$ cat config.mk
export PLATFORM = ihp-sg13g2
export DESIGN_NAME = alu_result_stage
export DESIGN_NICKNAME = d
export VERILOG_FILES = /design/src/rtl/alu_pkg.sv /design/src/rtl/hex_to_7seg.sv /design/src/rtl/alu_result_stage.sv
export SDC_FILE = /design/constraint.sdc
export NUM_CORES = 1
export LEC_CHECK = 0
export BUFFER_PORTS_ARGS = -buffer_cell sg13g2_buf_2
export CORE_UTILIZATION = 43
export CTS_BUF_LIST = sg13g2_buf_8 sg13g2_buf_16
export DETAILED_ROUTE_END_ITERATION = 8
export PLACE_DENSITY = 0.75
export SLEW_MARGIN = 20
export SYNTH_ARGS = -nofsm -noshare
export SYNTH_HDL_FRONTEND = slang
export SYNTH_SLANG_ARGS = --single-unit
$ cat constraint.sdc
create_clock -name clk -period 0.85 [get_ports clk]
set_clock_uncertainty 0.1 [all_clocks]
set_input_delay 0.0425 -clock clk [delete_from_list [all_inputs] [get_ports clk]]
set_output_delay 0.0425 -clock clk [all_outputs]
set_load 0.02 [all_outputs]
$ cat src/rtl/alu_pkg.sv
// Shared types and constants for the ALU result stage: flag bundle, stage
// state encoding and the active-low 7-segment glyph table.
package alu_pkg;

  typedef struct packed {
    logic negativo;
    logic zero;
    logic carry;
    logic overflow;
  } alu_flags_t;

  typedef enum logic {
    EMPTY = 1'b0,
    FULL  = 1'b1
  } stage_state_t;

  localparam logic [6:0] SEG_BLANK = 7'h7F;

  // Active-low {g,f,e,d,c,b,a} glyphs for hex digits 0..F.
  localparam logic [6:0] SEG_HEX [16] = '{
    7'h40, 7'h79, 7'h24, 7'h30, 7'h19, 7'h12, 7'h02, 7'h78,
    7'h00, 7'h10, 7'h08, 7'h03, 7'h46, 7'h21, 7'h06, 7'h0E
  };

endpackage

$ cat src/rtl/hex_to_7seg.sv
// Combinational hex digit to active-low 7-segment decoder ({g..a}).
module hex_to_7seg
  import alu_pkg::*;
(
  input  logic [3:0] hex,
  output logic [6:0] seg_n
);

  assign seg_n = SEG_HEX[hex];

endmodule

$ cat src/rtl/alu_result_stage.sv
// Registered valid/ready output stage for the 4-bit ALU: result, flags, sticky
// history, op counter and zero-flag check. ALU_RESULT_SEVENSEG_EN adds a
// registered hex display of the held result on seg_n.
module alu_result_stage
  import alu_pkg::*;
#(
  parameter int WIDTH   = 4,
  parameter int COUNT_W = 8
) (
  input  logic               clk,
  input  logic               rst,
  input  logic               in_valid,
  output logic               in_ready,
  input  logic [WIDTH-1:0]   y_in,
  input  logic               zero_in,
  input  logic               negativo_in,
  input  logic               carry_in,
  input  logic               overflow_in,
  output logic               out_valid,
  input  logic               out_ready,
  output logic [WIDTH-1:0]   y_out,
  output logic [3:0]         flags_out,
  output logic [3:0]         sticky_flags,
  input  logic               clr_sticky,
  output logic [COUNT_W-1:0] op_count,
  output logic               zero_err,
  output logic [6:0]         seg_n
);

  stage_state_t       state, state_next;
  alu_flags_t         flags_in, flags_q, sticky_q;
  logic [WIDTH-1:0]   y_q;
  logic [COUNT_W-1:0] count_q;
  logic               zero_err_q;
  logic               accept;
  logic               zero_mismatch;

  // Ready looks at out_ready directly so a full stage can drain and refill on one edge.
  assign in_ready      = !rst && (state == EMPTY || out_ready);
  assign accept        = in_valid && in_ready;
  assign flags_in      = {negativo_in, zero_in, carry_in, overflow_in};
  assign zero_mismatch = zero_in != (y_in == '0);

  // NOTE: sequential state uses non-blocking assignments so every register
  // samples pre-edge values regardless of statement order.
  always_ff @(posedge clk or posedge rst) begin
    if (rst) state <= EMPTY;
    else     state <= state_next;
  end

  // NOTE: default assignment first keeps this block free of inferred latches.
  always_comb begin
    state_next = state;
    case (state)
      EMPTY:   if (accept) state_next = FULL;
      FULL:    if (accept) state_next = FULL;
               else if (out_ready) state_next = EMPTY;
      default: state_next = EMPTY;
    endcase
  end

  always_comb begin
    out_valid = (state == FULL);
  end

  always_ff @(posedge clk or posedge rst) begin
    if (rst) begin
      y_q        <= '0;
      flags_q    <= '0;
      sticky_q   <= '0;
      count_q    <= '0;
      zero_err_q <= 1'b0;
    end else begin
      if (accept) begin
        y_q     <= y_in;
        flags_q <= flags_in;
        count_q <= count_q + COUNT_W'(1);
      end
      // A clear on the same edge as an accept still keeps the new flags.
      if (accept)          sticky_q <= (clr_sticky ? '0 : sticky_q) | flags_in;
      else if (clr_sticky) sticky_q <= '0;
      if (accept && zero_mismatch) zero_err_q <= 1'b1;
      else if (clr_sticky)         zero_err_q <= 1'b0;
    end
  end

  assign y_out        = y_q;
  assign flags_out    = flags_q;
  assign sticky_flags = sticky_q;
  assign op_count     = count_q;
  assign zero_err     = zero_err_q;

`ifdef ALU_RESULT_SEVENSEG_EN
  logic [6:0] glyph;
  logic [6:0] seg_q;

  hex_to_7seg u_hex_to_7seg (
    .hex   (y_in[3:0]),
    .seg_n (glyph)
  );

  // Tracks y_out: loads with the data, blanks when the stage drains.
  always_ff @(posedge clk or posedge rst) begin
    if (rst)                             seg_q <= SEG_BLANK;
    else if (accept)                     seg_q <= glyph;
    else if (state == FULL && out_ready) seg_q <= SEG_BLANK;
  end

  assign seg_n = seg_q;
`else
  assign seg_n = SEG_BLANK;
`endif

endmodule

After elaboration in Yosys (flattened, before gate mapping):

Cells that the tools add are included.

* output and inout port bits: 30
* register bits after elaboration: 22
* bits of input ports: 13
* word-level logic and storage cells: 31

* eq/ne operators: 1
* $add $sub $neg: 1
* mux-type cells: 8
* bitwise logic cells: 2
* reduce and logical (&&, ||, !) cells: 7

Operator list (count)
* $add 8x1->8 const B: 1
* $mux 4: 2
* $mux 1: 5
* $logic_not 4->1: 1
* $or 4x4->4: 1
* $logic_and 1x1->1: 3
* $pmux 1 s2: 1
* $reduce_bool 2->1: 1
* $logic_not 1->1: 1
* $logic_or 1x1->1: 1
* $ne 1x1->1: 1
* $not 1->1: 1

Longest topological paths before layout:

Gate-level depths: netlist (run 1).

* depth after elaboration: 6
* depth in mapped cells: 4
* gate-level depth less buffers: 3

Least setup slack after synthesis (run 1):

Ideal clock, no wire load.

* path type: reg2reg
* from: reg state, in the netlist out_valid
* to: reg flags_q (netlist bit flags_out[0])
* stages on the path, launching flop included: 5
* buffers on the path: 1
* arrival time: 0.745 ns
* data required time: 0.628 ns
* setup slack: -0.117 ns
* period minus slack after synthesis: 0.967 ns
* library setup time: 0.122 ns
* cell sequence: dfrbpq_1 -> nor2b_2 -> nor2_2 -> buf_8 -> mux2_1

* longest elaborated chain between the ends: 4

Ends and longest elaborated chain
* start, declared: RTL line alu_result_stage.sv:30 `stage_state_t state, state_next;`
* start signal, assigned: RTL line alu_result_stage.sv:48 `else state <= state_next;`
* $not 1->1
* $logic_or 1x1->1: RTL line alu_result_stage.sv:39 `assign in_ready = !rst && (state == EMPTY || out_ready);`
* $logic_and 1x1->1: RTL line alu_result_stage.sv:39
* $logic_and 1x1->1: RTL line alu_result_stage.sv:40 `assign accept = in_valid && in_ready;`
* end signal, assigned: RTL line alu_result_stage.sv:76 `flags_q <= flags_in;`
* end, declared: RTL line alu_result_stage.sv:31 `alu_flags_t flags_in, flags_q, sticky_q;`

No other way between the ends.
A chain may end at the register's enable or synchronous reset.

Worst setup path after layout (run 1):

* from: reg state, in the netlist out_valid
* to: reg count_q[5], in the netlist op_count[5]

* longest elaborated chain between the ends: 4

Ends and longest elaborated chain
* $not 1->1
* $logic_or 1x1->1: RTL line alu_result_stage.sv:39
* $logic_and 1x1->1: RTL line alu_result_stage.sv:39
* $logic_and 1x1->1: RTL line alu_result_stage.sv:40
* end signal, assigned: RTL line alu_result_stage.sv:77 `count_q <= count_q + COUNT_W'(1);`
* end, declared: RTL line alu_result_stage.sv:33 `logic [COUNT_W-1:0] count_q;`

No other way between the ends.

==> impl_table.tex, run 1 <==
\begin{tabular}{lr}
\hline
Metric & Value \\
\hline
\multicolumn{2}{l}{\textbf{Placed design}} \\
Area after DPL & 2192 µm² \\
Number of placed instances with taps included & between 100 and 150 \\
Setup WS pre-CTS & -0.08601 ns \\
Half-perimeter wire length after detailed placement & 2841 µm \\
Buffers on Ports & 35 \\
Routability congestion estimate & 0.5435 \\
\multicolumn{2}{l}{\textbf{Die}} \\
Core Region & 3832 µm² \\
Area of the die & around 9800 µm² \\
Count of standard-cell rows & 16 \\
Tap cell instance count & 0 \\
X dimension of the die & slightly below 100 µm \\
Starting density of the core & roughly 46\% \\
Y dimension of the die & a little under 100 µm \\
Top Ports & 43 \\
\multicolumn{2}{l}{\textbf{Route}} \\
Detailed-routed wire length on Metal4 & approximately 53 µm \\
Number of DRC violations after detailed routing & 0 \\
Initial DRT Pass Iterations & 4 \\
Post-route Metal2 wirelength & about 1800 µm \\
Detail-routed net length per standard cell & roughly 24 µm \\
Routed wl Metal3 & around 1800 µm \\
Routed Wire Length & approximately 3600 µm \\
Routed Antenna Nets & 0 \\
Initial DRC count & 83 \\
Vias per std cell & $\sim$5.3 \\
Routed via count & slightly below 800 \\
\multicolumn{2}{l}{\textbf{Critical path}} \\
Beginning of the worst register-to-register path & out\_valid \\
Data arrival time of the worst path & roughly 0.83 ns \\
Worst-path maximum fanout & 5 \\
Delay of the slowest cell on the worst path & 0.18 ns \\
Crit path launch & out\_valid \\
Startpoint types & register \\
Ordered list of cells on the worst path & nor2b\_2 -> buf\_2 -> nor4\_2 -> xor2\_1 \\
Cell class contributing the biggest share of worst-path delay & simple AND/OR/NAND/NOR gates \\
CP bufs+invs & 1 \\
Critical R2R Capture & op\_count[5] \\
Crit path max-delay cell type & sg13g2\_dfrbpq\_2 \\
Class of the most critical setup path & register to register \\
Critical path data required time & around 0.76 ns \\
FF-to-FF path depth & 4 \\
Type of destination of the critical path & register \\
Number of cells on the critical path & 4 \\
Slack of the worst reg-to-reg path & -0.06 ns \\
Worst setup endpoint & op\_count[5] \\
\multicolumn{2}{l}{\textbf{Layout}} \\
Diodes inserted & 0 \\
Most common cell after layout, fill and taps aside & sg13g2\_buf\_2 \\
Synth-to-layout area growth & 42.22\% \\
Final instance area & about 2500 µm² \\
Share of final-layout standard cells stronger than drive strength 1 & approximately 48\% \\
Cell Count, Final, Fillers Out & 148 \\
Most used cells in the layout excluding fill and tap cells & sg13g2\_buf\_2 (45), sg13g2\_dfrbpq\_1 (19), sg13g2\_buf\_1 (14), sg13g2\_tiehi (7) \\
Number of nets in the finished design & 160 \\
\multicolumn{2}{l}{\textbf{Clocking}} \\
Clock latency on the worst-skew pair & 0.14 ns \\
Maximum number of buffers from clock root to sink & 2 \\
Clock tree root buffer cell & sg13g2\_buf\_8 \\
Clock tree from TritonCTS & built \\
Clock sink count & 22 \\
Number of H-tree levels & 2 \\
Number of buffers added by the clock tree synthesis step & 5 \\
Clock-pin slew reported for the worst setup and hold paths after clock tree synthesis & roughly 0.03 ns \\
\multicolumn{2}{l}{\textbf{Timing}} \\
Relative slew margins & a little over 90\% \\
Final Hold Viols & 0 \\
Final worst slack & -0.06355 ns \\
Max-slew violations & 0 \\
Post-route minimum period & between 0.9 and 1 ns \\
Transition time of the tightest slew-check pin & around 0.17 ns \\
Final setup violating endpoints & 12 \\
Total negative slack & -0.4793 ns \\
Setup repair after global routing missed its margin & yes \\
Max-fanout violation count & 0 \\
Top achievable clock speed & $\sim$1100 MHz \\
Share of the cycle needed by the critical path after routing & 107.5\% \\
\multicolumn{2}{l}{\textbf{Global routing}} \\
Pin count of the biggest net entering global routing & 9 \\
First-pass GRT wire length & roughly 5800 µm \\
Initial antenna violation count & 0 \\
Number of global-route vias before repair & roughly 850 \\
Total congestion overflow after global routing & 0 \\
Overall global routing resource usage & around 5.6\% \\
\multicolumn{2}{l}{\textbf{Yosys}} \\
Sequential cell area fraction in the yosys report & roughly three fifths \\
Synthesized flop and latch total & 22 \\
Syn Std Cell Area & roughly 1800 µm² \\
Synth top area share & between 60\% and 70\% \\
Number of cells produced by synthesis & 80 \\
Largest cells by area after synthesis & sg13g2\_dfrbpq\_1 (61\%), sg13g2\_xor2\_1 (4.9\%), sg13g2\_mux2\_2 (4.5\%) \\
Number of warnings printed during yosys synthesis & 1 \\
Number of distinct standard cells referenced by the synthesized netlist & 20 \\
Syn\_area\_per\_cell & roughly 22 µm² \\
Biggest area consumer among synthesized cells & sg13g2\_dfrbpq\_1 \\
\multicolumn{2}{l}{\textbf{Flow run}} \\
Max-cap check violation count & 0 \\
\multicolumn{2}{l}{\textbf{Status}} \\
Status & finished, violations left \\
Violations in the final reports & setup timing \\
\multicolumn{2}{l}{\textbf{Power and ir drop}} \\
IR Drop Worst-Case VDD & between 9000 and 10,000 µV \\
Power Dens Cells & between 1000 and 1500 nW/µm² \\
Leak & about 100 nW \\
Total power after layout & approximately 3.3 mW \\
\multicolumn{2}{l}{\textbf{Worst hold path}} \\
Worst min-delay path class & primary input to register \\
\hline
\end{tabular}
[through the flow]
stage / utilization, % / hold slack [ns]
final: 65.39 / 0.006187
after global routing: 65.39 / 0.003882
after CTS: 63.97 / 0.002779
after detailed placement: 57.20 / 0.1474
after global placement: 57.20 / 0.1401
after floorplan: - / 0.04347
[logic make-up (layout without fill, tap and decap cells)]
family	after synthesis	in the layout	synth area share, %
mux	8	8	8.651
buf+inv	10	72	4.840
other cells	1	7	0.4119
flops	22	22	61.17
compound gates	5	5	3.605
simple gates	25	25	13.90
xor+xnor	9	9	7.415
[flip-flops by register name (all words and copies together) (netlist names)]
register and cells:
y_out 4, zero_err 1, out_valid 1, op_count 8, flags_out 4, sticky_flags 4
[metal layers]
metal,part of all wire (%),up-vias,global-route usage (%)
Metal5,0,-,0
Metal4,1.5,0,0
Metal3,49,18,9.237
Metal2,49,358,13.88
Metal1,-,414,-
[power breakdown]
| part | internal, mW | total [mW] | switching (mW) |
|---|---|---|---|
| sequential | 1.72 | 1.81 | 0.0955 |
| clock | 0.444 | 0.701 | 0.257 |
| combinational | 0.394 | 0.833 | 0.439 |
[worst reg2reg max path: stages, from the launching register on]
cell and delay (ns):
sg13g2_dfrbpq_2 0.18, sg13g2_nor2b_2 0.10, sg13g2_buf_2 0.09, sg13g2_nor4_2 0.17, sg13g2_xor2_1 0.14
[what timing repair did]
item,in CTS,in global routing
resized for setup,11,6
setup buffers,7,2
hold buffers,0,1
pin swaps,10,7
hold endpoints to repair,0,1
endpoints found under the setup margin,19,22
[cell usage after synthesis]
cell,instances
sg13g2_tiehi,1
sg13g2_nor2_2,1
sg13g2_nand2_1,3
sg13g2_nor4_1,6
sg13g2_buf_8,1
sg13g2_xnor2_1,3
sg13g2_nand2b_2,1
sg13g2_xor2_1,6
sg13g2_mux2_2,4
sg13g2_a21o_1,5
sg13g2_nor2b_1,6
sg13g2_buf_1,7
sg13g2_mux2_1,4
sg13g2_nor2b_2,1
sg13g2_dfrbpq_1,22
sg13g2_nand4_1,2
sg13g2_nand3_1,3
sg13g2_inv_1,2
sg13g2_nand2b_1,1
sg13g2_nor2_1,1
[area by class of cell]
cell class / count / area [µm²]
clock buffers: 5 / 117.9
inverters: 2 / 10.89
flip-flops and latches: 22 / 1083
repair buffers: 62 / 564.3
tie cells: 7 / 50.80
clock inverters: 3 / 16.33
multi-input cells: 47 / 662.3
fillers: 183 / 1326
[how the worst min path moves through the flow]
stage                     startpoint      endpoint  cells after the start  slack [ns]
after floorplan                  rst      in_ready                      1        0.04
after global placement      carry_in  flags_out[1]                      2        0.14
after detailed placement     y_in[0]      y_out[0]                      2        0.15
after CTS                    y_in[0]      y_out[0]                      2       0.003
after global routing         y_in[3]      y_out[3]                      2       0.004
final                        y_in[0]      y_out[0]                      2       0.006
(Power assumes the default switching activity.)
==> inputs of run 2 (changes only) <==
--- a/config.mk
+++ b/config.mk
@@ -5,11 +5,10 @@
 export SDC_FILE = /design/constraint.sdc
 export NUM_CORES = 1
 export LEC_CHECK = 0
-export BUFFER_PORTS_ARGS = -buffer_cell sg13g2_buf_2
-export CORE_UTILIZATION = 43
+export CORE_UTILIZATION = 45
 export CTS_BUF_LIST = sg13g2_buf_8 sg13g2_buf_16
 export DETAILED_ROUTE_END_ITERATION = 8
-export PLACE_DENSITY = 0.75
+export DONT_BUFFER_PORTS = 1
 export SLEW_MARGIN = 20
 export SYNTH_ARGS = -nofsm -noshare
 export SYNTH_HDL_FRONTEND = slang
==> impl_table.tex, run 2 (same netlist as run 1, synthesis figures left out) <==
\begin{tabular}{lr}
\hline
Metric & Value \\
\hline
\multicolumn{2}{l}{\textbf{Timing}} \\
Max-fanout violation count & 0 (unchanged) \\
Final Hold Viols & 0 (unchanged) \\
Share of the cycle needed by the critical path after routing & 107.1\% (was 107.5\%) \\
Worst hold-check slack & 0.01559 ns (was 0.006187 ns) \\
Final worst slack & -0.06071 ns (was -0.06355 ns) \\
Post-route minimum period & 0.9107 ns (was 0.9135 ns) \\
Relative slew margins & 90.58\% (was 93.18\%) \\
Setup repair after global routing missed its margin & yes (unchanged) \\
Final setup violating endpoints & 18 (was 12) \\
Top achievable clock speed & 1098 MHz (was 1095 MHz) \\
Transition time of the tightest slew-check pin & 0.2362 ns (was 0.1711 ns) \\
Max-slew violations & 0 (unchanged) \\
\multicolumn{2}{l}{\textbf{Die}} \\
Top Ports & 43 (unchanged) \\
X dimension of the die & 97.57 µm (was 99.01 µm) \\
Starting density of the core & 47.04\% (was 45.98\%) \\
Y dimension of the die & 97.57 µm (was 99.01 µm) \\
Core Region & 3745 µm² (was 3832 µm²) \\
Count of standard-cell rows & 16 (unchanged) \\
Tap cell instance count & 0 (unchanged) \\
Area of the die & 9520 µm² (was 9803 µm²) \\
\multicolumn{2}{l}{\textbf{Layout}} \\
Number of nets in the finished design & 136 (was 160) \\
Number of flip-flops under the largest register name & 8 (unchanged) \\
Area of combinational cells with multiple inputs & 656.8 µm² (was 662.3 µm²) \\
Diodes inserted & 0 (unchanged) \\
Final instance area & 2391 µm² (was 2506 µm²) \\
\# fillers & 182 (was 183) \\
Share of final-layout standard cells stronger than drive strength 1 & 29.27\% (was 47.97\%) \\
Most used cells in the layout excluding fill and tap cells & sg13g2\_dfrbpq\_1 (17), sg13g2\_buf\_1 (16), sg13g2\_dlygate4sd3\_1 (10), sg13g2\_buf\_8 (9), sg13g2\_tiehi (7) (was sg13g2\_buf\_2 (45), sg13g2\_dfrbpq\_1 (19), sg13g2\_buf\_1 (14), sg13g2\_tiehi (7)) \\
Sequential standard cell area & 1087 µm² (was 1083 µm²) \\
Synth-to-layout area growth & 35.74\% (was 42.22\%) \\
Most common cell after layout, fill and taps aside & sg13g2\_dfrbpq\_1 (was sg13g2\_buf\_2) \\
\multicolumn{2}{l}{\textbf{Status}} \\
Violations in the final reports & setup timing (unchanged) \\
Status & finished, violations left (unchanged) \\
\multicolumn{2}{l}{\textbf{Clocking}} \\
Clock sink count & 22 (unchanged) \\
Clock latency on the worst-skew pair & 0.14 ns (about the same) \\
Number of buffers added by the clock tree synthesis step & 5 (unchanged) \\
Clock-pin slew reported for the worst setup and hold paths after clock tree synthesis & 0.03 ns (about the same) \\
Clock tree from TritonCTS & built (unchanged) \\
Clock tree root buffer cell & sg13g2\_buf\_8 (unchanged) \\
Maximum number of buffers from clock root to sink & 2 (unchanged) \\
Number of H-tree levels & 2 (unchanged) \\
\multicolumn{2}{l}{\textbf{Route}} \\
Detail-routed net length per standard cell & 29.62 µm (was 24.36 µm) \\
Vias per std cell & 5.569 (was 5.338) \\
Routed via count & 685 (was 790) \\
Routed Antenna Nets & 0 (unchanged) \\
Initial DRT Pass Iterations & 4 (unchanged) \\
Number of DRC violations after detailed routing & 0 (unchanged) \\
Initial DRC count & 30 (was 83) \\
Routed Wire Length & 3643 µm (was 3605 µm) \\
\multicolumn{2}{l}{\textbf{Placed design}} \\
Buffers on Ports & 0 (was 35) \\
Half-perimeter wire length after detailed placement & 2628 µm (was 2841 µm) \\
Routability congestion estimate & 0.5506 (was 0.5435) \\
Setup WS pre-CTS & -0.06994 ns (was -0.08601 ns) \\
Area after DPL & 1923 µm² (was 2192 µm²) \\
\multicolumn{2}{l}{\textbf{Critical path}} \\
Class of the most critical setup path & register to register (unchanged) \\
Critical path data required time & 0.77 ns (was 0.76 ns) \\
Data arrival time of the worst path & 0.83 ns (about the same) \\
Crit path launch & out\_valid (unchanged) \\
Startpoint types & register (unchanged) \\
Worst-path maximum fanout & 8 (was 5) \\
Beginning of the worst register-to-register path & out\_valid (unchanged) \\
Type of destination of the critical path & register (unchanged) \\
\multicolumn{2}{l}{\textbf{Flow run}} \\
Max-cap check violation count & 0 (unchanged) \\
\multicolumn{2}{l}{\textbf{Worst hold path}} \\
HP Start & rst (was y\_in[0]) \\
Worst min-delay path class & primary input to register (unchanged) \\
\multicolumn{2}{l}{\textbf{Global routing}} \\
First-pass GRT wire length & 5587 µm (was 5752 µm) \\
Total congestion overflow after global routing & 0 (unchanged) \\
Overall global routing resource usage & 5.707\% (was 5.642\%) \\
Initial antenna violation count & 0 (unchanged) \\
Number of global-route vias before repair & 757 (was 853) \\
Pin count of the biggest net entering global routing & 9 (unchanged) \\
\multicolumn{2}{l}{\textbf{Power and ir drop}} \\
IR Drop Worst-Case VDD & 5990 µV (was 9308 µV) \\
Power Dens Cells & 1386 nW/µm² (was 1336 nW/µm²) \\
Leak & 103.7 nW (was 102.1 nW) \\
\hline
\end{tabular}
[run 2: worst max-delay path, stage by stage, from the launching register on]
cell and delay [ns]:
sg13g2_dfrbpq_2 0.19, sg13g2_nor2b_2 0.11, sg13g2_nor2_2 0.11, sg13g2_buf_8 0.12, sg13g2_mux2_2 0.17
[run 2: repair_timing]
item / CTS / global route
endpoints found under the setup margin: 20 / 22
pin swaps: 8 / 5
gates resized for setup: 10 / 8
hold buffers: 11 / 0
setup buffers: 6 / 2
endpoints found under the hold margin: 15 / 0
[run 2: power by group]
part,internal [mW],switching (mW)
logic,0.357,0.358
clock network,0.440,0.254
registers,1.73,0.177
total,2.53,0.789
[run 2: path summary, 6_finish.rpt]
path / cells past startpoint / slack, ns / to
worst max-delay path: 4 / -0.06 / flags_out[2]
worst min-delay path: 3 / 0.02 / op_count[2]
worst max register to register: 4 / -0.06 / flags_out[2]
worst min register to register: 1 / 0.25 / op_count[7]
max in group asynchronous: 2 / 0.33 / op_count[7]
min in group asynchronous: 1 / 0.14 / out_valid
[run 2: layout make-up]
class,instances,area share [%]
clock buffer,5,4.932
clock inverter,2,0.4552
inverter,2,0.4552
multi-input combinational,47,27.47
sequential,22,45.45
tie,7,2.124
timing repair buffer,38,19.12
[run 2: routing by layer]
layer | GRT usage [%] | share of wire [%] | wire length [µm]
Metal4 | 0 | 0.77 | 28
Metal2 | 15.26 | 56 | 2024
Metal3 | 8.473 | 44 | 1590
Metal5 | 0 | 0 | 0
[run 2: metrics by stage]
stage	total power [mW]	util, %	setup TNS (ns)	cells
after floorplan	2.194	-	-0.8847	86
after global placement	2.406	51.36	-0.6897	98
after detailed placement	2.430	51.36	-0.9599	98
after CTS	3.294	62.79	-0.7939	121
after global routing	3.443	63.86	-1.517	123
final	3.314	63.86	-0.6685	123
==> inputs of run 3 (changes only) <==
--- a/config.mk
+++ b/config.mk
@@ -5,6 +5,7 @@
 export SDC_FILE = /design/constraint.sdc
 export NUM_CORES = 1
 export LEC_CHECK = 0
+export CORE_MARGIN = 20
 export CORE_UTILIZATION = 45
 export CTS_BUF_LIST = sg13g2_buf_8 sg13g2_buf_16
 export DETAILED_ROUTE_END_ITERATION = 8
==> impl_table.tex, run 3 (same netlist as run 1, synthesis figures left out) <==
\begin{tabular}{lr}
\hline
Metric & Value \\
\hline
\multicolumn{2}{l}{\textbf{Critical path}} \\
Type of destination of the critical path & register (unchanged) \\
FF-to-FF path depth & 4 (unchanged) \\
Startpoint types & register (unchanged) \\
Slack of the worst reg-to-reg path & -0.08 ns (was -0.06 ns) \\
Critical path data required time & 0.77 ns (about the same) \\
Beginning of the worst register-to-register path & op\_count[2] (was out\_valid) \\
Data arrival time of the worst path & 0.85 ns (was 0.83 ns) \\
Worst-path maximum fanout & 4 (was 8) \\
Class of the most critical setup path & register to register (unchanged) \\
Critical R2R Capture & op\_count[6] (was flags\_out[2]) \\
\multicolumn{2}{l}{\textbf{Global routing}} \\
Metal4 Track Usage GR & 0\% (unchanged) \\
Total congestion overflow after global routing & 0 (unchanged) \\
Metal3 Track Usage GR & 7.900\% (was 8.473\%) \\
Metal2 track utilization from global routing & 13.26\% (was 15.26\%) \\
First-pass GRT wire length & 5493 µm (was 5587 µm) \\
Highest-utilization routing layer at the global route stage & Metal2 (unchanged) \\
Initial antenna violation count & 0 (unchanged) \\
Pin count of the biggest net entering global routing & 9 (unchanged) \\
Overall global routing resource usage & 5.118\% (was 5.707\%) \\
Number of global-route vias before repair & 715 (was 757) \\
\multicolumn{2}{l}{\textbf{Power and ir drop}} \\
IR Drop Worst-Case VDD & 8364 µV (was 5990 µV) \\
Leak & 90.60 nW (was 103.7 nW) \\
Power Dens Cells & 1376 nW/µm² (was 1386 nW/µm²) \\
\multicolumn{2}{l}{\textbf{Layout}} \\
Diodes inserted & 0 (unchanged) \\
Number of flip-flops under the largest register name & 8 (unchanged) \\
Sequential standard cell area & 1081 µm² (was 1087 µm²) \\
Number of nets in the finished design & 140 (was 136) \\
Synth-to-layout area growth & 37.38\% (was 35.74\%) \\
Share of final-layout standard cells stronger than drive strength 1 & 25.78\% (was 29.27\%) \\
\# fillers & 158 (was 182) \\
Area of combinational cells with multiple inputs & 651.4 µm² (was 656.8 µm²) \\
Most common cell after layout, fill and taps aside & sg13g2\_buf\_1 (was sg13g2\_dfrbpq\_1) \\
Most used cells in the layout excluding fill and tap cells & sg13g2\_buf\_1 (21), sg13g2\_dfrbpq\_1 (20), sg13g2\_buf\_8 (10), sg13g2\_dlygate4sd3\_1 (9), sg13g2\_tiehi (7) (was sg13g2\_dfrbpq\_1 (17), sg13g2\_buf\_1 (16), sg13g2\_dlygate4sd3\_1 (10), sg13g2\_buf\_8 (9), sg13g2\_tiehi (7)) \\
\multicolumn{2}{l}{\textbf{Timing}} \\
Setup repair after global routing missed its margin & yes (unchanged) \\
Final worst slack & -0.07824 ns (was -0.06071 ns) \\
Final setup violating endpoints & 20 (was 18) \\
Final Hold Viols & 1 (was 0) \\
Max-fanout violation count & 0 (unchanged) \\
Worst hold-check slack & -0.01051 ns (was 0.01559 ns) \\
Relative slew margins & 92.95\% (was 90.58\%) \\
Max-slew violations & 0 (unchanged) \\
Post-route minimum period & 0.9282 ns (was 0.9107 ns) \\
Top achievable clock speed & 1077 MHz (was 1098 MHz) \\
Transition time of the tightest slew-check pin & 0.1768 ns (was 0.2362 ns) \\
Share of the cycle needed by the critical path after routing & 109.2\% (was 107.1\%) \\
\multicolumn{2}{l}{\textbf{Worst hold path}} \\
HP Start & rst (unchanged) \\
Endpoint of the worst hold-timing path & op\_count[2] (unchanged) \\
Worst min-delay path class & primary input to register (unchanged) \\
Hold path depth & 3 (unchanged) \\
\multicolumn{2}{l}{\textbf{Placed design}} \\
Routability congestion estimate & 0.5531 (was 0.5506) \\
Half-perimeter wire length after detailed placement & 2692 µm (was 2628 µm) \\
Setup WS pre-CTS & -0.09352 ns (was -0.06994 ns) \\
Buffers on Ports & 0 (unchanged) \\
\multicolumn{2}{l}{\textbf{Die}} \\
Tap cell instance count & 0 (unchanged) \\
X dimension of the die & 102.6 µm (was 97.57 µm) \\
Count of standard-cell rows & 15 (was 16) \\
Starting density of the core & 49.79\% (was 47.04\%) \\
Y dimension of the die & 102.6 µm (was 97.57 µm) \\
Core Region & 3538 µm² (was 3745 µm²) \\
Top Ports & 43 (unchanged) \\
Area of the die & 10,520 µm² (was 9520 µm²) \\
\multicolumn{2}{l}{\textbf{Route}} \\
Vias per std cell & 5.336 (was 5.569) \\
Routed Wire Length & 3836 µm (was 3643 µm) \\
Number of DRC violations after detailed routing & 0 (unchanged) \\
Routed Antenna Nets & 0 (unchanged) \\
Initial DRT Pass Iterations & 4 (unchanged) \\
Initial DRC count & 54 (was 30) \\
Routed via count & 683 (was 685) \\
Detail-routed net length per standard cell & 29.97 µm (was 29.62 µm) \\
\multicolumn{2}{l}{\textbf{Flow run}} \\
Max-cap check violation count & 0 (unchanged) \\
\multicolumn{2}{l}{\textbf{Clocking}} \\
Clock sink count & 22 (unchanged) \\
Clock tree root buffer cell & sg13g2\_buf\_8 (unchanged) \\
Clock latency on the worst-skew pair & 0.14 ns (about the same) \\
Clock-pin slew reported for the worst setup and hold paths after clock tree synthesis & 0.03 ns (about the same) \\
Clock tree from TritonCTS & built (unchanged) \\
Number of H-tree levels & 2 (unchanged) \\
Maximum number of buffers from clock root to sink & 2 (unchanged) \\
Number of buffers added by the clock tree synthesis step & 5 (unchanged) \\
\multicolumn{2}{l}{\textbf{Status}} \\
Violations in the final reports & hold timing, setup timing (was setup timing) \\
Status & finished, violations left (unchanged) \\
\hline
\end{tabular}
[run 3: area by class of cell]
type	count	area share, %
tie cells	7	2.099
inverters	2	0.4498
clock buffers	5	4.873
clock inverters	3	0.6747
multi-input cells	47	26.91
repair buffers	42	20.31
flip-flops and latches	22	44.68
[run 3: layer usage]
layer   vias up  wire length [µm]
Metal1      378                 -
Metal2      301              2166
Metal3        4              1663
Metal4        0                 6
Metal5        -                 0
[run 3: what timing repair did]
item                                    in CTS  in global routing
gates resized for setup                      2                 16
hold buffers                                11                  0
endpoints found under the setup margin      19                 22
hold endpoints to repair                    17                  0
pin swaps                                    4                  8
setup buffers                                3                  8
[run 3: worst max path at each step]
stage | start | end | slack [ns] | cells after the start
detailed placement | op_count[3] | op_count[7] | -0.09 | 3
CTS | op_count[2] | op_count[3] | -0.05 | 4
floorplan | op_count[1] | op_count[5] | -0.08 | 3
global route | op_count[2] | op_count[6] | -0.12 | 4
global placement | op_count[3] | op_count[7] | -0.04 | 3
finish | op_count[2] | op_count[6] | -0.08 | 4
[run 3: worst max-delay path, stage by stage, from the launching register on]
cell and delay, ns:
sg13g2_dfrbpq_1 0.18, sg13g2_nand3_1 0.11, sg13g2_buf_4 0.12, sg13g2_nor4_1 0.17, sg13g2_xor2_1 0.13
[run 3: report_power, final]
group / switching, mW / total, mW / internal [mW]
Clock: 0.259 / 0.703 / 0.444
Combinational: 0.372 / 0.749 / 0.377
Sequential: 0.166 / 1.88 / 1.71
Total: 0.796 / 3.33 / 2.54
[run 3: stage by stage]
stage,util (%),power [mW],setup TNS [ns],std cells,instance area (µm²)
detailed placement,54.51,2.420,-0.5102,99,1929
CTS,64.82,3.192,-0.4950,121,2293
global route,68.41,3.465,-1.982,128,2420
global placement,54.51,2.400,-0.2917,99,1929
finish,68.41,3.332,-0.9723,128,2420
floorplan,-,2.194,-0.8847,86,1809
